===== src/rtl/coherence_pkg.sv =====
// coherence_pkg
// Shared definitions for the L1 controller and the directory side:
//   - MSI line-state encodings
//   - bit positions of the one-hot {read, invalidate, write} message bus
//   - default tag/index widths
//   - the L1 controller FSM state enum
package coherence_pkg;

  localparam int DEF_TAG_W = 6;
  localparam int DEF_IDX_W = 2;

  localparam int MSG_READ  = 2;
  localparam int MSG_INV   = 1;
  localparam int MSG_WRITE = 0;

  typedef enum logic [1:0] {
    MSI_I = 2'b00,
    MSI_S = 2'b01,
    MSI_M = 2'b10
  } msiState_t;

  typedef enum logic [2:0] {
    IDLE,
    LOOKUP,
    WRITEBACK,
    REQUEST,
    WAIT_REPLY,
    FILL
  } ctrlState_t;

  // One-hot message vector with only the given bit set.
  function automatic logic [2:0] msgOneHot(input int bitPos);
    msgOneHot = 3'b001 << bitPos;
  endfunction

endpackage


===== src/rtl/l1_line_store.sv =====
// l1_line_store
// Tag/state/data arrays for a direct-mapped L1, one 8-bit word per line.
// Ports:
//   clk, rst                 clock, synchronous active-high reset (all lines I, tags/data 0)
//   cpuIdx                   CPU-side index; cpuTag/cpuState/cpuData read combinationally
//   cpuWe, cpuWr*            CPU-side write of tag, state and data at cpuIdx
//   snpIdx                   snoop-side index; snpTag/snpState/snpData read combinationally
//   snpWe, snpWrState        snoop-side state-only write at snpIdx
// When both ports write the same index in one cycle the snoop state wins;
// the CPU tag/data write still lands.
module l1_line_store
  import coherence_pkg::*;
#(
  parameter int TAG_W = DEF_TAG_W,
  parameter int IDX_W = DEF_IDX_W
) (
  input  logic             clk,
  input  logic             rst,
  input  logic [IDX_W-1:0] cpuIdx,
  output logic [TAG_W-1:0] cpuTag,
  output msiState_t        cpuState,
  output logic [7:0]       cpuData,
  input  logic             cpuWe,
  input  logic [TAG_W-1:0] cpuWrTag,
  input  msiState_t        cpuWrState,
  input  logic [7:0]       cpuWrData,
  input  logic [IDX_W-1:0] snpIdx,
  output logic [TAG_W-1:0] snpTag,
  output msiState_t        snpState,
  output logic [7:0]       snpData,
  input  logic             snpWe,
  input  msiState_t        snpWrState
);

  localparam int LINES = 1 << IDX_W;

  logic [TAG_W-1:0] tagMem   [LINES];
  msiState_t        stateMem [LINES];
  logic [7:0]       dataMem  [LINES];

  assign cpuTag   = tagMem[cpuIdx];
  assign cpuState = stateMem[cpuIdx];
  assign cpuData  = dataMem[cpuIdx];
  assign snpTag   = tagMem[snpIdx];
  assign snpState = stateMem[snpIdx];
  assign snpData  = dataMem[snpIdx];

  always_ff @(posedge clk) begin
    if (rst) begin
      for (int i = 0; i < LINES; i++) begin
        tagMem[i]   <= '0;
        stateMem[i] <= MSI_I;
        dataMem[i]  <= '0;
      end
    end else begin
      if (cpuWe) begin
        tagMem[cpuIdx]  <= cpuWrTag;
        dataMem[cpuIdx] <= cpuWrData;
      end
      if (cpuWe && !(snpWe && (snpIdx == cpuIdx))) begin
        stateMem[cpuIdx] <= cpuWrState;
      end
      if (snpWe) begin
        stateMem[snpIdx] <= snpWrState;
      end
    end
  end

endmodule


===== src/rtl/cache_l1_controller.sv =====
// cache_l1_controller
// Per-CPU direct-mapped L1 with MSI coherence, upstream of the shared L2/directory.
// CPU loads/stores become hits or directory messages (read / invalidate / write),
// with victim write-back. Peer snoops forwarded by the directory are answered in
// the same cycle (dirty data supplied, memory access aborted).
// Ports:
//   clk, rst                 clock, synchronous active-high reset
//   cpu_req/we/addr/wdata    CPU request, held until cpu_ready
//   cpu_ready, cpu_rdata     one-cycle completion pulse and load data
//   dir_msg                  {read, invalidate, write} one-hot to directory
//   dir_addr/data/wb/abort   message address, write-back/supply data and flags
//   dir_cpu_id               constant CPU_ID
//   reply_valid, reply_data  fill/ack for the outstanding miss
//   snoop_msg, snoop_addr    peer snoop via directory
// Optional build macro CACHE_L1_STATS_EN adds stat_hits/stat_misses (saturating).
//
// state      | meaning
// IDLE       | waiting for a CPU request (a same-index snoop is served first)
// LOOKUP     | tag/state check of the latched request
// WRITEBACK  | dirty victim pushed to the directory (one cycle, retried under snoop)
// REQUEST    | read / write / invalidate message for one cycle
// WAIT_REPLY | waiting for reply_valid, no timeout
// FILL       | write tag/state/data; cpu_ready pulses
module cache_l1_controller
  import coherence_pkg::*;
#(
  parameter int CPU_ID = 0,
  parameter int TAG_W  = DEF_TAG_W,
  parameter int IDX_W  = DEF_IDX_W
) (
  input  logic                   clk,
  input  logic                   rst,
  input  logic                   cpu_req,
  input  logic                   cpu_we,
  input  logic [TAG_W+IDX_W-1:0] cpu_addr,
  input  logic [7:0]             cpu_wdata,
  output logic                   cpu_ready,
  output logic [7:0]             cpu_rdata,
  output logic [2:0]             dir_msg,
  output logic [TAG_W+IDX_W-1:0] dir_addr,
  output logic [7:0]             dir_data,
  output logic                   dir_wb,
  output logic                   dir_abort,
  output logic                   dir_cpu_id,
  input  logic                   reply_valid,
  input  logic [7:0]             reply_data,
`ifdef CACHE_L1_STATS_EN
  output logic [15:0]            stat_hits,
  output logic [15:0]            stat_misses,
`endif
  input  logic [2:0]             snoop_msg,
  input  logic [TAG_W+IDX_W-1:0] snoop_addr
);

  localparam int AW = TAG_W + IDX_W;

  ctrlState_t       state, nextState;
  logic [AW-1:0]    reqAddr;
  logic             reqWe;
  logic [7:0]       reqWdata;
  logic             isUpgrade;
  logic [7:0]       fillData;
  logic             cpuReadyQ;
  logic [7:0]       rdataQ;

  logic [TAG_W-1:0] reqTag, snpTagIn;
  logic [IDX_W-1:0] reqIdx, snpIdxIn;
  logic [TAG_W-1:0] lineTag, snpLineTag;
  msiState_t        lineState, snpLineState;
  logic [7:0]       lineData, snpLineData;

  logic             cpuWe;
  logic [TAG_W-1:0] cpuWrTag;
  msiState_t        cpuWrState;
  logic [7:0]       cpuWrData;

  logic             snpAny, snpKill, snpHit, snpSupply, snpWe;
  msiState_t        snpWrState;

  logic             lineHit, latchReq, hitDone, fillArm, wbFire;
  logic [2:0]       dirMsg;

  assign reqTag   = reqAddr[AW-1:IDX_W];
  assign reqIdx   = reqAddr[IDX_W-1:0];
  assign snpTagIn = snoop_addr[AW-1:IDX_W];
  assign snpIdxIn = snoop_addr[IDX_W-1:0];

  l1_line_store #(
    .TAG_W(TAG_W),
    .IDX_W(IDX_W)
  ) uStore (
    .clk       (clk),
    .rst       (rst),
    .cpuIdx    (reqIdx),
    .cpuTag    (lineTag),
    .cpuState  (lineState),
    .cpuData   (lineData),
    .cpuWe     (cpuWe),
    .cpuWrTag  (cpuWrTag),
    .cpuWrState(cpuWrState),
    .cpuWrData (cpuWrData),
    .snpIdx    (snpIdxIn),
    .snpTag    (snpLineTag),
    .snpState  (snpLineState),
    .snpData   (snpLineData),
    .snpWe     (snpWe),
    .snpWrState(snpWrState)
  );

  // Snoop path: any state, combinational response, state change on the edge.
  // A read hitting S needs no change; everything else that hits updates the line.
  assign snpAny     = |snoop_msg;
  assign snpKill    = snoop_msg[MSG_INV] | snoop_msg[MSG_WRITE];
  assign snpHit     = snpAny && (snpLineState != MSI_I) && (snpLineTag == snpTagIn);
  assign snpSupply  = snpHit && (snpLineState == MSI_M);
  assign snpWe      = snpHit && (snpKill || (snpLineState == MSI_M));
  assign snpWrState = snpKill ? MSI_I : MSI_S;

  assign lineHit = (lineState != MSI_I) && (lineTag == reqTag);
  assign fillArm = (state == WAIT_REPLY) && reply_valid;

  always_comb begin
    nextState  = state;
    latchReq   = 1'b0;
    hitDone    = 1'b0;
    wbFire     = 1'b0;
    dirMsg     = 3'b000;
    cpuWe      = 1'b0;
    cpuWrTag   = lineTag;
    cpuWrState = lineState;
    cpuWrData  = lineData;
    case (state)
      IDLE: begin
        // cpuReadyQ high means the CPU has not yet dropped the finished request.
        if (cpu_req && !cpuReadyQ) begin
          if (!(snpAny && (snpIdxIn == cpu_addr[IDX_W-1:0]))) begin
            latchReq  = 1'b1;
            nextState = LOOKUP;
          end
        end
      end
      LOOKUP: begin
        if (snpWe && (snpIdxIn == reqIdx)) begin
          nextState = LOOKUP;
        end else if (lineHit && (!reqWe || (lineState == MSI_M))) begin
          hitDone   = 1'b1;
          nextState = IDLE;
          if (reqWe) begin
            cpuWe     = 1'b1;
            cpuWrData = reqWdata;
          end
        end else if (lineHit) begin
          nextState = REQUEST;
        end else if (lineState == MSI_M) begin
          nextState = WRITEBACK;
        end else begin
          nextState = REQUEST;
        end
      end
      WRITEBACK: begin
        if (!snpSupply) begin
          // A snoop may already have taken the victim out of M; then nothing to push.
          if (lineState == MSI_M) begin
            wbFire     = 1'b1;
            cpuWe      = 1'b1;
            cpuWrState = MSI_I;
          end
          nextState = REQUEST;
        end
      end
      REQUEST: begin
        if (!snpSupply) begin
          if (isUpgrade)  dirMsg = msgOneHot(MSG_INV);
          else if (reqWe) dirMsg = msgOneHot(MSG_WRITE);
          else            dirMsg = msgOneHot(MSG_READ);
          nextState = WAIT_REPLY;
        end
      end
      WAIT_REPLY: begin
        if (reply_valid) nextState = FILL;
      end
      FILL: begin
        cpuWe      = 1'b1;
        cpuWrTag   = reqTag;
        cpuWrState = reqWe ? MSI_M : MSI_S;
        cpuWrData  = reqWe ? reqWdata : fillData;
        nextState  = IDLE;
      end
      default: nextState = IDLE;
    endcase
  end

  always_ff @(posedge clk) begin
    if (rst) begin
      state     <= IDLE;
      reqAddr   <= '0;
      reqWe     <= 1'b0;
      reqWdata  <= '0;
      isUpgrade <= 1'b0;
      fillData  <= '0;
      cpuReadyQ <= 1'b0;
      rdataQ    <= '0;
    end else begin
      state     <= nextState;
      cpuReadyQ <= hitDone | fillArm;
      if (latchReq) begin
        reqAddr  <= cpu_addr;
        reqWe    <= cpu_we;
        reqWdata <= cpu_wdata;
      end
      if (state == LOOKUP) isUpgrade <= lineHit;
      if (fillArm) fillData <= reply_data;
      if (hitDone)      rdataQ <= reqWe ? reqWdata : lineData;
      else if (fillArm) rdataQ <= reqWe ? reqWdata : reply_data;
    end
  end

  assign cpu_ready  = cpuReadyQ;
  assign cpu_rdata  = rdataQ;
  assign dir_msg    = dirMsg;
  assign dir_wb     = snpSupply | wbFire;
  assign dir_abort  = snpSupply;
  assign dir_data   = snpSupply ? snpLineData : (wbFire ? lineData : 8'h00);
  assign dir_addr   = snpSupply ? snoop_addr :
                      wbFire ? {lineTag, reqIdx} :
                      (dirMsg != 3'b000) ? reqAddr : '0;
  assign dir_cpu_id = 1'(CPU_ID);

`ifdef CACHE_L1_STATS_EN
  always_ff @(posedge clk) begin
    if (rst) begin
      stat_hits   <= '0;
      stat_misses <= '0;
    end else begin
      if (hitDone && (stat_hits != 16'hFFFF)) stat_hits <= stat_hits + 16'd1;
      if ((state == FILL) && (stat_misses != 16'hFFFF)) stat_misses <= stat_misses + 16'd1;
    end
  end
`endif

endmodule


===== config.mk =====
export PLATFORM = asap7
export DESIGN_NAME = cache_l1_controller
export DESIGN_NICKNAME = d
export VERILOG_FILES = /design/src/rtl/coherence_pkg.sv /design/src/rtl/l1_line_store.sv /design/src/rtl/cache_l1_controller.sv
export SDC_FILE = /design/constraint.sdc
export NUM_CORES = 1
export LEC_CHECK = 0
export BUFFER_PORTS_ARGS = -buffer_cell BUFx2_ASAP7_75t_R
export CORE_MARGIN = 0.75
export CORE_UTILIZATION = 65
export CORNER = WC
export CTS_CLUSTER_SIZE = 20
export DETAILED_ROUTE_END_ITERATION = 7
export HOLD_SLACK_MARGIN = 10.0
export PLACE_DENSITY = 0.87
export RECOVER_POWER = 50
export SLEW_MARGIN = 15
export SYNTH_ARGS = -nofsm -noshare
export SYNTH_HDL_FRONTEND = slang
export SYNTH_SLANG_ARGS = --single-unit

===== constraint.sdc =====
# times in ps, capacitances in fF
create_clock -name clk -period 1610 [get_ports clk]
set_clock_uncertainty 10 [all_clocks]
set_input_delay 0 -clock clk [delete_from_list [all_inputs] [get_ports clk]]
set_output_delay 0 -clock clk [all_outputs]
set_load 1 [all_outputs]

===== asap7_excerpts/config.mk =====
# Some lines of asap7/config.mk
# A value set with ?= is a default, which the design's own settings replace.
export DONT_USE_CELLS          = *x1p*_ASAP7* *xp*_ASAP7*
export DONT_USE_CELLS          += SDF* ICG*
export PLACE_DENSITY ?= 0.60
export MIN_ROUTING_LAYER       ?= M2
export MIN_CLK_ROUTING_LAYER   ?= M4
export MAX_ROUTING_LAYER       ?= M7

===== asap7_excerpts/tech.lef =====
# Some lines of asap7/lef/asap7_tech_1x_201209.lef
LAYER M1
  TYPE ROUTING ;
  DIRECTION VERTICAL ;
  PITCH 0.036 ;
  WIDTH 0.018 ;
END M1
LAYER M2
  TYPE ROUTING ;
  DIRECTION HORIZONTAL ;
  WIDTH 0.018 ;
  PITCH 0.045 0.036 ;
END M2
LAYER M3
  TYPE ROUTING ;
  DIRECTION VERTICAL ;
  PITCH 0.036 ;
  WIDTH 0.018 ;
END M3
LAYER M4
  TYPE ROUTING ;
  DIRECTION HORIZONTAL ;
  PITCH 0.048 ;
  WIDTH 0.024 ;
END M4
LAYER M5
  TYPE ROUTING ;
  DIRECTION VERTICAL ;
  PITCH 0.048 ;
  WIDTH 0.024 ;
END M5
LAYER M6
  TYPE ROUTING ;
  DIRECTION HORIZONTAL ;
  PITCH 0.064 ;
  WIDTH 0.032 ;
END M6
LAYER M7
  TYPE ROUTING ;
  DIRECTION VERTICAL ;
  PITCH 0.064 ;
  WIDTH 0.032 ;
  TYPE ROUTING ;
  DIRECTION VERTICAL ;
END M7
# Some lines of asap7/lef/asap7sc7p5t_28_R_1x_220121a.lef
SITE asap7sc7p5t
  CLASS CORE ;
  SIZE 0.054 BY 0.270 ;
END asap7sc7p5t

===== asap7_excerpts/setRC.tcl =====
# Some lines of asap7/setRC.tcl
# Resistance in kohm and capacitance in fF, per um of wire. Final timing uses extracted values instead.
set_layer_rc -layer M2 -resistance 4.62311E-02 -capacitance 1.84542E-01
set_layer_rc -layer M3 -resistance 3.63251E-02 -capacitance 1.53955E-01
set_layer_rc -layer M4 -resistance 2.03083E-02 -capacitance 1.89434E-01
set_layer_rc -layer M5 -resistance 1.93005E-02 -capacitance 1.71593E-01
set_layer_rc -layer M6 -resistance 1.18619E-02 -capacitance 1.76146E-01
set_layer_rc -layer M7 -resistance 1.25311E-02 -capacitance 1.47030E-01
set_wire_rc -signal -resistance 3.23151E-02 -capacitance 1.73323E-01
set_wire_rc -clock -resistance 5.13971E-02 -capacitance 1.44549E-01

===== asap7_excerpts/cells.lib =====
/* Parts of the Liberty data used for synthesis and timing (excerpt, values as in the source). It
   holds, for a selection of cell families, the type with the most instances after synthesis of the
   first run. Some cells of the worst setup path after synthesis of the first run are included.
   Delay tables are given for some arcs of that path, cut to the rows and columns near its slews and
   loads. The other tables are samples, cut to their first index points. All files have the units
   and conditions of the first. Other cells, attributes and tables are omitted. */
/* asap7/lib/NLDM/asap7sc7p5t_AO_RVT_SS_nldm_211120.lib.gz */
library (asap7sc7p5t_AO_RVT_SS_nldm_211120) {
  delay_model : table_lookup;
  capacitive_load_unit (1,ff);
  leakage_power_unit : "1pW";
  time_unit : "1ps";
  voltage_unit : "1V";
  nom_temperature : 100;
  nom_voltage : 0.63;
  operating_conditions (PVT_0P63V_100C) {
    process : 1;
    temperature : 100;
    voltage : 0.63;
  }
  lu_table_template (delay_template_7x7_x1) {
    variable_1 : input_net_transition;
    variable_2 : total_output_net_capacitance;
  }
  cell (AO21x1_ASAP7_75t_R) {
    area : 0.08748;
    leakage_power () {
      value : 1595.57;
    }
    pin (Y) {
      direction : output;
      function : "(A1 * A2) + (B)";
      timing () {
        related_pin : "A1";
        timing_sense : positive_unate;
        timing_type : combinational;
        cell_rise (delay_template_7x7_x1) {
          index_1 ("10, 20, 40");
          index_2 ("1.44, 2.88");
          values ( \
            "31.0087, 40.6244", \
            "33.4025, 43.0214", \
            "37.8214, 47.4855" \
          );
        }
      }
    }
    pin (A1) {
      direction : input;
      capacitance : 0.514506;
    }
    pin (A2) {
      direction : input;
      capacitance : 0.528252;
    }
    pin (B) {
      direction : input;
      capacitance : 0.529141;
    }
  }
}
/* asap7/lib/NLDM/asap7sc7p5t_INVBUF_RVT_SS_nldm_220122.lib.gz */
library (asap7sc7p5t_INVBUF_RVT_SS_nldm_211120) {
  lu_table_template (delay_template_7x7_x1) {
    variable_1 : input_net_transition;
    variable_2 : total_output_net_capacitance;
  }
  cell (BUFx2_ASAP7_75t_R) {
    area : 0.0729;
    leakage_power () {
      value : 1885.9;
    }
    pin (Y) {
      direction : output;
      function : "A";
    }
    pin (A) {
      direction : input;
      capacitance : 0.5065;
    }
  }
  cell (BUFx3_ASAP7_75t_R) {
    area : 0.08748;
    pin (Y) {
      direction : output;
      function : "A";
      timing () {
        related_pin : "A";
        timing_sense : positive_unate;
        timing_type : combinational;
        cell_fall (delay_template_7x7_x1) {
          index_1 ("20, 40");
          index_2 ("5.76, 11.52, 23.04");
          values ( \
            "39.1304, 49.1311, 68.0859", \
            "46.0787, 56.0753, 74.8951" \
          );
        }
      }
    }
    pin (A) {
      direction : input;
      capacitance : 0.587707;
    }
  }
  cell (INVx1_ASAP7_75t_R) {
    area : 0.04374;
    leakage_power () {
      value : 707.158;
    }
    pin (Y) {
      direction : output;
      function : "!A";
    }
    pin (A) {
      direction : input;
      capacitance : 0.578766;
    }
  }
}
/* asap7/lib/NLDM/asap7sc7p5t_OA_RVT_SS_nldm_211120.lib.gz */
library (asap7sc7p5t_OA_RVT_SS_nldm_211120) {
  lu_table_template (delay_template_7x7_x1) {
    variable_1 : input_net_transition;
    variable_2 : total_output_net_capacitance;
  }
  cell (OA211x2_ASAP7_75t_R) {
    area : 0.11664;
    leakage_power () {
      value : 2244.72;
    }
    pin (Y) {
      direction : output;
      function : "(A1 * B * C) + (A2 * B * C)";
      timing () {
        related_pin : "A2";
        timing_sense : positive_unate;
        timing_type : combinational;
        cell_fall (delay_template_7x7_x1) {
          index_1 ("10, 20, 40");
          index_2 ("2.88, 5.76, 11.52");
          values ( \
            "56.1222, 65.7965, 82.0525", \
            "58.554, 68.2722, 84.5117", \
            "64.3504, 74.0541, 90.2688" \
          );
        }
      }
    }
    pin (A1) {
      direction : input;
      capacitance : 0.452518;
    }
    pin (A2) {
      direction : input;
      capacitance : 0.481403;
    }
    pin (B) {
      direction : input;
      capacitance : 0.364942;
    }
    pin (C) {
      direction : input;
      capacitance : 0.375156;
    }
  }
}
/* asap7/lib/NLDM/asap7sc7p5t_SEQ_RVT_SS_nldm_220123.lib */
library (asap7sc7p5t_SEQ_RVT_SS_nldm_220123) {
  power_lut_template (passive_power_template_7x1) {
    variable_1 : input_transition_time;
  }
  cell (DFFHQNx1_ASAP7_75t_R) {
    area : 0.2916;
    leakage_power () {
      value : 3148.24;
    }
    pin (QN) {
      direction : output;
      function : "IQN";
    }
    pin (CLK) {
      direction : input;
      capacitance : 0.446638;
      internal_power () {
        when : "(!D * !QN)";
        fall_power (passive_power_template_7x1) {
          index_1 ("5, 10");
          values ( \
            "0.451302, 0.449199" \
          );
        }
      }
    }
    pin (D) {
      direction : input;
      capacitance : 0.524726;
    }
    ff (IQN,IQNN) {
      clocked_on : "CLK";
      next_state : "!D";
    }
  }
}
/* asap7/lib/NLDM/asap7sc7p5t_SIMPLE_RVT_SS_nldm_211120.lib.gz */
library (asap7sc7p5t_SIMPLE_RVT_SS_nldm_211120) {
  lu_table_template (delay_template_7x7_x1) {
    variable_1 : input_net_transition;
    variable_2 : total_output_net_capacitance;
  }
  cell (OR5x1_ASAP7_75t_R) {
    area : 0.11664;
    pin (Y) {
      direction : output;
      function : "(A) + (B) + (C) + (D) + (E)";
      timing () {
        related_pin : "C";
        timing_sense : positive_unate;
        timing_type : combinational;
        cell_fall (delay_template_7x7_x1) {
          index_1 ("10, 20, 40");
          index_2 ("0.72, 1.44, 2.88");
          values ( \
            "68.2751, 75.3588, 86.5638", \
            "70.1291, 77.1945, 88.3659", \
            "73.5133, 80.5999, 91.7795" \
          );
        }
      }
    }
    pin (A) {
      direction : input;
      capacitance : 0.483058;
    }
    pin (B) {
      direction : input;
      capacitance : 0.434739;
    }
    pin (C) {
      direction : input;
      capacitance : 0.433194;
    }
    pin (D) {
      direction : input;
      capacitance : 0.434474;
    }
    pin (E) {
      direction : input;
      capacitance : 0.47167;
    }
  }
}

### Word level (Yosys, flattened, before mapping)

Memory sizes are Yosys's and may differ from the RTL's. A register that Yosys moved wholly into a read port is not among the register bits.
Index checks and enable logic that the tools add are counted.

* word-level logic and storage cells: 132
* memories kept: 3
* bits in writable memories: 64
* flip-flop bits (word level): 38
* output and inout port bits: 31

* bitwise operators: 3
* equality and inequality tests: 16
* reduce and logical (&&, ||, !) cells: 27
* mux-type cells: 75

Memory list
* uStore.dataMem: words 4, bits a word 8, read ports 2, clocked after memory_dff 1, write ports 4, line l1_line_store.sv:39 `logic [7:0] dataMem [LINES];`
* uStore.tagMem: words 4, bits a word 6, read ports 2, clocked after memory_dff 1, write ports 4, line l1_line_store.sv:37 `logic [TAG_W-1:0] tagMem [LINES];`
* uStore.stateMem: words 4, bits a word 2, read ports 2, clocked after memory_dff 1, write ports 4, line l1_line_store.sv:38 `msiState_t stateMem [LINES];`

Operator list (count)
* 2-to-1 mux 8 bit: 13
* 2-to-1 mux 2 bit: 17
* 2-to-1 mux 1 bit: 30
* 2-to-1 mux 3 bit: 9
* case mux 8 bit (2 select lines): 1
* case mux 3 bit (5 select lines): 1
* == test 6 bit: 2
* 2-to-1 mux 6 bit: 2
* logical AND 1 bit: 11
* inequality test 2 bit, second input constant: 5
* OR reduction 8 bit: 1
* == test 3 x 2 -> 1 bit, second input constant: 2
* == test 3 bit, second input constant: 2
* nonzero test 2 bit: 3
* OR reduction 6 bit: 1
* AND reduction 5 bit: 1
* == test 2 bit: 2
* == test 2 bit, second input constant: 2
* case mux 2 bit (2 select lines): 1
* OR reduction 2 bit: 2
* == test 3 x 1 -> 1 bit, second input constant: 1
* logical NOT 1 bit: 3
* logical NOT 3 bit: 1
* OR 1 bit: 3
* 4 further kinds: 5

### Depth between registers and ports, before layout

Gate-level depths: netlist of the first run.
An unclocked memory read counts as a cell.

* word-level depth: 14
* gate-level depth with buffers: 13
* mapped depth without buffers: 9

### Hierarchy

From an unflattened synthesis of the first run, not the netlist that was laid out.

* cells, all modules: 828
* area, all modules: 97.555 µm²

Modules (own cells, without submodules)
* l1_line_store: times used 1, seq. area each 18.662 µm², cells an instance 449, area an instance 54.369 µm²
* cache_l1_controller: times used 1, seq. area each 11.081 µm², cells an instance 379, area an instance 43.186 µm²

### Least setup slack after synthesis of the first run

Ideal clock, no wire load.

* kind: register -> register
* start: reg with a tool-made name
* end: mem uStore.dataMem[3][7]
* path buffers: 4
* period minus slack after synthesis: 641.3 ps
* path slack: 968.7 ps
* setup time: 27.6 ps
* arrival: 603.8 ps
* cell stages (with the launch flop): 13
* cells stage by stage: DFFHQNx1 > BUFx6f > BUFx3 > OA211x2 > OR3x1 > AO221x1 > OR5x1 > AO31x2 > BUFx4f > NAND2x2 > AO21x1 > AO32x1 > BUFx2

RTL lines (line)
* end: declaration: l1_line_store.sv:39

### Cells and area after synthesis of the first run, for the excerpt's cell types

Instances and area
* AO21x1: count 122, area 10.673 µm²
* BUFx2: count 112, area 8.165 µm²
* DFFHQNx1: count 104, area 30.326 µm²
* INVx1: count 90, area 3.937 µm²
* OA211x2: count 74, area 8.631 µm²
* BUFx3: count 14, area 1.225 µm²
* OR5x1: count 5, area 0.583 µm²
* other types (39): count 437, area 50.695 µm²
* total: count 958, area 114.234 µm²

### Worst setup path after synthesis of the first run, arc by arc

Ideal clock, no wire load.

* kind: register -> register
* clock arrival at the launching flip-flop: 0.0 ps

Arcs
* DFFHQNx1: timing arc CLK->QN, transitions rise->fall, slew at the input 0.0 ps, fanout 1, load 1.12 fF, arc delay 71.7 ps, arrival at the output 71.7 ps
* BUFx6f: timing arc A->Y, transitions fall->fall, slew at the input 35.8 ps, fanout 8, load 8.16 fF, arc delay 40.0 ps, arrival at the output 111.7 ps
* BUFx3: timing arc A->Y, transitions fall->fall, slew at the input 21.3 ps, fanout 10, load 5.80 fF, arc delay 39.7 ps, arrival at the output 151.4 ps
* OA211x2: timing arc A2->Y, transitions fall->fall, slew at the input 26.6 ps, fanout 4, load 3.02 fF, arc delay 60.9 ps, arrival at the output 212.3 ps
* OR3x1: timing arc B->Y, transitions fall->fall, slew at the input 32.6 ps, fanout 2, load 1.23 fF, arc delay 52.3 ps, arrival at the output 264.6 ps
* AO221x1: timing arc B2->Y, transitions fall->fall, slew at the input 24.1 ps, fanout 3, load 1.44 fF, arc delay 52.3 ps, arrival at the output 316.9 ps
* OR5x1: timing arc C->Y, transitions fall->fall, slew at the input 26.5 ps, fanout 1, load 0.86 fF, arc delay 72.6 ps, arrival at the output 389.4 ps
* AO31x2: timing arc B->Y, transitions fall->fall, slew at the input 27.7 ps, fanout 7, load 3.57 fF, arc delay 42.5 ps, arrival at the output 432.0 ps
* BUFx4f: timing arc A->Y, transitions fall->fall, slew at the input 24.5 ps, fanout 10, load 8.30 fF, arc delay 41.0 ps, arrival at the output 473.0 ps
* NAND2x2: timing arc B->Y, transitions fall->rise, slew at the input 27.8 ps, fanout 5, load 2.57 fF, arc delay 24.1 ps, arrival at the output 497.1 ps
* AO21x1: timing arc A1->Y, transitions rise->rise, slew at the input 35.6 ps, fanout 4, load 2.01 fF, arc delay 40.6 ps, arrival at the output 537.8 ps
* AO32x1: timing arc A1->Y, transitions rise->rise, slew at the input 35.2 ps, fanout 1, load 0.51 fF, arc delay 39.7 ps, arrival at the output 577.5 ps
* BUFx2: timing arc A->Y, transitions rise->rise, slew at the input 19.3 ps, fanout 1, load 0.52 fF, arc delay 26.3 ps, arrival at the output 603.8 ps

* arrival: 603.8 ps
* data required time: 1572.4 ps
* path slack: 968.7 ps

==> results.json, run 1 <==
{
  "status": "complete, but fails checks",
  "violations": "max-slew violations",
  "switchingPower_uw": 84.0,
  "die_width_um": 14.8,
  "relSlewSlack": -0.0684,
  "path_cells": "INVx1, AOI211x1, OA211x2, NAND3x1, NAND2x1, OA31x2, OR2x2, AOI21x1, AO32x1",
  "synth-compound-area-share": 0.355,
  "ys.warnings.count": 1,
  "rsz0062_at_grt": "false",
  "power_frac_seq": 0.349,
  "areaGrowthSynthToFinish_pct": 5.67,
  "clockRootBuffer": "BUFx4",
  "grt_pass1_wl_mm": 3.96,
  "clock_sinks": 104,
  "seq_area_frac_synth": 0.265,
  "ys_ff_latch": 104,
  "drive_gt1_frac": 0.366,
  "synth_top_area_frac": 0.265,
  "cts_buffer_depth": 2,
  "grt_util_all_layers": 0.144,
  "final_hold_viol_count": 0,
  "post_synth_xor_area_fraction": 0.00983,
  "leakage_uw": 1.53,
  "intPower_uw": 139,
  "ys.flop_type": "DFFHQNx1",
  "firstDrtPassIters": 4,
  "p_comb_frac": 0.464,
  "cp_slowest_stage_delay_ps": 212,
  "synth_fp_nets": 998,
  "tritoncts": "built",
  "wl_m3_mm": 1.23,
  "slowest_stage": "INVx1",
  "gr-total-overflow": 0,
  "path_buf_inv": 1,
  "drv_slew": 23,
  "synth_adder_area_share": 0,
  "antenna_left": 0,
  "maxCapViolations": 0,
  "post_drt_wl_per_cell_um": 2.34,
  "final_area_um2": 121,
  "worstPathMaxFanout": 50,
  "die-area_um2": 218,
  "place_congestion": 0.626,
  "reg2reg_setup_slack_ps": 505,
  "grt_max_degree": 53,
  "required_ps": 1677,
  "diodes": 0,
  "ir_worst_vdd_mv": 0.777,
  "rows": 48,
  "whs_ps": 11.9,
  "yosys.area_share.simple": 0.240,
  "vias": 9182,
  "critical_path_class": "reg2reg",
  "nFillCells": 854,
  "grt_pass1_vias": 8057,
  "worst_pin_slew_ps": 342,
  "p_clk_frac": 0.187,
  "place_area_um2": 112,
  "fin_nets": 1040,
  "start_util": 0.666,
  "fin_crit_ps": 1105,
  "dr_wl_m4_um": 415,
  "p_sw_frac": 0.375,
  "dp_hpwl_mm": 1.76,
  "synthArstFlopShare": 0,
  "die_h_um": 14.8,
  "htreeDepth": 3,
  "pin_count": 71,
  "power_density_nw_per_um2": 1860,
  "critPathLaunchType": "flop",
  "core_area_um2": 171,
  "hp-class": "in2reg",
  "yosys-top-cells-area": "DFFHQNx1 (27%), AO21x1 (9.3%), OA211x2 (7.6%)",
  "worstPathArrival_ps": 1172,
  "avgViaCountPerCell": 8.35,
  "numCtsBuffers": 9,
  "finalCritPeriodShare": 0.687,
  "wl_m2_um": 860,
  "crit_family": "compound AO/OA/AOI/OAI gates",
  "drt_iter0_markers": 413,
  "crit_path_end_kind": "flop",
  "setup_viol": 0,
  "synth_cell_type_count": 46,
  "numPortBuffers": 69,
  "insertion_delay_ps": 102,
  "clk_pin_slew_ps": 45,
  "postSynthAreaPerCell_um2": 0.119,
  "post_synth_inst_count": 958,
  "wl_mm": 2.58,
  "synth_comb_area_leader": "compound AO/OA/AOI/OAI gates",
  "synth_area_um2": 114,
  "post-synth-top-area-cell": "DFFHQNx1",
  "setup-tns-final_ps": 0,
  "drc": 0,
  "maxClockFrequency_mhz": 905
}
worst paths after layout:
path / start / endpoint / depth (start not counted)
max: flop / uStore.tagMem[3][3] / 9
min: snoop_msg[0] / uStore.stateMem[3][0] / 5
max reg2reg: flop / uStore.tagMem[3][3] / 9
min reg2reg: uStore.dataMem[3][0] / uStore.dataMem[3][0] / 2
worst reg2reg max path: cells and delay by family (launching register included):
kind	cells	stage delay (ps)
compound gates	5	434
simple gates	3	244
buf+inv	1	219
flops	1	176
routing by layer:
metal  up-vias  part of all wire  GRT usage
M5           2             0.026     0.0363
M4          96              0.16     0.0314
M2        4807              0.33      0.348
M7           -                 0          0
M6           0            0.0012          0
M1        3439                 -          -
M3         838              0.48      0.285
flip-flops by register name (all words and copies together) (netlist names), named ones only:
signal and flops:
cpu_ready 1, isUpgrade 1, reqWe 1, uStore.tagMem 24, reqWdata 8, cpu_rdata 8, reqAddr 8, uStore.dataMem 32
uStore.stateMem 8, state 3, fillData 8
repair_timing:
action	CTS	global route
gates resized for setup	0	0
hold buffers	82	5
endpoints found under the hold margin	53	5
setup buffers	0	0
cell families after synthesis:
group,after synthesis
xor+xnor,7
flops,104
other cells,1
buf+inv,227
compound gates,342
simple gates,277
power groups by stage:
stage	combinational (uW)	sequential [uW]	clock [uW]
detailed placement	96.0	80.9	0
global placement	95.3	80.9	0
floorplan	95.9	77.0	0
CTS	101	78.3	41.7
finish	104	78.3	42.0
global route	108	78.8	43.3
stage by stage:
stage	setup slack, ps	utilization	std cells	power (uW)
finish	505	0.704	1100	224
global route	473	0.704	1100	230
CTS	777	0.703	1093	221
detailed placement	778	0.653	996	177
global placement	787	0.653	996	176
floorplan	969	-	958	173
Yosys cell counts, types with 6 or more instances:
cell,number
AOI21x1,7
OAI21x1,9
INVx1,90
AO22x1,6
DFFHQNx1,104
AND3x1,28
OA211x2,74
OAI22x1,7
OR3x1,29
AO21x1,122
AOI211x1,26
AO211x2,15
BUFx2,112
NOR3x1,30
AND4x1,11
BUFx3,14
AO32x1,32
NOR2x1,48
NAND2x1,65
OR2x2,9
OA21x2,28
AND2x2,38
cell type report:
type / instances / area (um^2) / area share
tie: 1 / 0.0437 / 0.000362
sequential: 104 / 30.3 / 0.251
multi-input combinational: 626 / 68.8 / 0.570
timing repair buffer: 166 / 12.2 / 0.101
clock inverter: 1 / 0.321 / 0.00266
tap: 96 / 2.80 / 0.0232
clock buffer: 14 / 2.19 / 0.0181
inverter: 92 / 4.05 / 0.0336
cells in the final DEF (no fill, tap or decap), types with 10 or more instances in the layout:
cell / n
OA21x2: 28
AOI211x1: 26
AND3x1: 28
AO21x1: 122
AND4x1: 11
NAND2x1: 65
NOR3x1: 30
OR2x2: 10
AND2x2: 39
AO211x2: 15
OA211x2: 74
INVx1: 90
BUFx2: 163
AO32x1: 32
OR3x1: 29
DFFHQNx1: 104
NOR2x1: 48
(Power assumes the default switching activity.)
==> run 2: changes to the inputs <==
--- a/config.mk
+++ b/config.mk
@@ -7,12 +7,12 @@
 export LEC_CHECK = 0
 export BUFFER_PORTS_ARGS = -buffer_cell BUFx2_ASAP7_75t_R
 export CORE_MARGIN = 0.75
-export CORE_UTILIZATION = 65
+export CORE_UTILIZATION = 61
 export CORNER = WC
 export CTS_CLUSTER_SIZE = 20
 export DETAILED_ROUTE_END_ITERATION = 7
 export HOLD_SLACK_MARGIN = 10.0
-export PLACE_DENSITY = 0.87
+export PLACE_DENSITY = 0.83
 export RECOVER_POWER = 50
 export SLEW_MARGIN = 15
 export SYNTH_ARGS = -nofsm -noshare
==> constraint.sdc (replaced) <==
# times in ps, capacitances in fF
create_clock -name clk -period 1130 [get_ports clk]
set_clock_uncertainty 10 [all_clocks]
set_input_delay 0 -clock clk [delete_from_list [all_inputs] [get_ports clk]]
set_output_delay 0 -clock clk [all_outputs]
set_load 1 [all_outputs]
==> run 2 against run 1 <==
  * The flow now finishes without violations
  * Register-to-register slack lost 280 ps
  * Global-route usage shrank 0.92 points
  * Non-clock buffer count grew 15
  * Clock-buffer cell count shrank 1
  * Wire length grew 0.85%
  * Die area grew 5.9%
  * Core utilization shrank 4.3 points
  * Critical path type unchanged
  * Largest cell class unchanged
==> results.json, run 2 (synthesis gave the netlist of run 1 again) <==
{
  "status": "finished clean",
  "grt_pass1_vias": 7989,
  "r2r_cells": 12,
  "insertion_delay_ps": 103,
  "worstPathArrival_ps": 973,
  "slowest_stage": "OA211x2",
  "grt_pass1_wl_mm": 3.99,
  "areaGrowthSynthToFinish_pct": 6.74,
  "place_congestion": 0.639,
  "mostFrequentLayoutCell": "BUFx2",
  "fin_nets": 1055,
  "cts_buffer_depth": 2,
  "grt_max_degree": 51,
  "clockRootBuffer": "BUFx4",
  "numCtsBuffers": 9,
  "path_common_cell": "BUFx2",
  "clock_sinks": 104,
  "worstPathMaxFanout": 30,
  "final_cell_mix": "BUFx2 (181), AO21x1 (122), DFFHQNx1 (103)",
  "core_area_um2": 184,
  "grt_util_all_layers": 0.135,
  "wl_mm": 2.60,
  "tritoncts": "built",
  "vias": 9235,
  "die_width_um": 15.2,
  "endpoint": "uStore.stateMem[2][0]",
  "post_drt_wl_per_cell_um": 2.32,
  "maxClockFrequency_mhz": 1110,
  "power_density_nw_per_um2": 2610,
  "critPathLaunchType": "flop",
  "antenna_left": 0,
  "required_ps": 1201,
  "drive_gt1_frac": 0.377,
  "dp_hpwl_mm": 1.77,
  "ir_worst_vdd_mv": 0.983,
  "rsz0062_at_grt": "false",
  "place_inst": 1001,
  "whs_ps": 15.1,
  "avgViaCountPerCell": 8.25,
  "fin_cells": 1120,
  "rows": 50,
  "hp-class": "in2reg",
  "htreeDepth": 3,
  "setup-tns-final_ps": 0,
  "numPortBuffers": 69,
  "setup_viol": 0,
  "maxCapViolations": 0,
  "reg2reg_to": "uStore.stateMem[2][0]",
  "diodes": 0,
  "cts_setup_buffers": 0,
  "relSlewSlack": 0.222,
  "leakage_uw": 1.55,
  "start_util": 0.619,
  "finalCritPeriodShare": 0.798,
  "die_h_um": 15.2,
  "holdBufCountCts": 95,
  "worstHoldStart": "reply_data[2]",
  "critical_path_class": "reg2reg",
  "gr-total-overflow": 0,
  "reg2reg_setup_slack_ps": 228,
  "path_buf_inv": 4,
  "clk_pin_slew_ps": 51,
  "crit_path_end_kind": "flop",
  "fin_crit_ps": 902,
  "drc": 0,
  "final_hold_viol_count": 0,
  "firstDrtPassIters": 4,
  "cp.depth": 12,
  "worst_pin_slew_ps": 249,
  "cp_slowest_stage_delay_ps": 130,
  "crit_family": "compound AO/OA/AOI/OAI gates",
  "cts_resized": 0,
  "drv_slew": 0,
  "drt_iter0_markers": 340,
  "power.total_uw": 318,
  "largest_reg_flops": 32,
  "largest-register": "uStore.dataMem",
  "pin_count": 71,
  "top_regs": "uStore.dataMem: 32 flops, uStore.tagMem: 24 flops",
  "die-area_um2": 231,
  "path_cells": "BUFx2, INVx1, BUFx2, BUFx2, OA211x2, OR3x1, AOI221x1, AND4x1, OA31x2, OA211x2, AND4x1, OA22x2"
}
-- run 2: how the worst min path moves through the flow --
stage | end | depth (start not counted)
floorplan | dir_addr[2] | 2
global placement | reqAddr[4] | 2
detailed placement | reqWdata[2] | 2
CTS | cpu_rdata[1] | 6
global route | reqWdata[4] | 5
finish | cpu_rdata[2] | 6
-- run 2: worst min-delay path, cell delays in order --
cell	delay [ps]
BUFx2	24
BUFx2	29
NAND2x1	17
OA211x2	35
AOI211x1	15
OA21x2	36
-- run 2: area by class of cell --
| class | instances | area (um^2) |
|---|---|---|
| clock buffers | 13 | 1.94 |
| clock inverters | 3 | 0.539 |
| fillers | 932 | 62.5 |
| inverters | 92 | 4.08 |
| multi-input cells | 626 | 68.8 |
| flip-flops and latches | 104 | 30.3 |
| well taps | 100 | 2.92 |
| tie cells | 1 | 0.0437 |
| repair buffers | 181 | 13.2 |
-- run 2: metrics by stage --
stage | setup WS, ps | utilization | area (um^2)
after CTS | 232 | 0.659 | 122
final | 228 | 0.661 | 122
after global routing | 198 | 0.661 | 122
after detailed placement | 244 | 0.608 | 112
after floorplan | 489 | - | 114
after global placement | 253 | 0.608 | 112
-- run 2: layer usage --
metal  share of wire  wire, um  vias to the layer above  GRT usage
M1                 -         -                     3470          -
M2              0.34       892                     4840      0.324
M3              0.47      1230                      838      0.265
M4              0.16       413                       85     0.0371
M5             0.024        62                        2     0.0307
M6                 0         0                        0          0
M7                 0         0                        -          0
-- run 2: power by group --
part / total (uW) / internal, uW / switching, uW
clock: 59.1 / 28.1 / 31.0
combinational: 147 / 66.9 / 79.1
sequential: 112 / 101 / 10.8
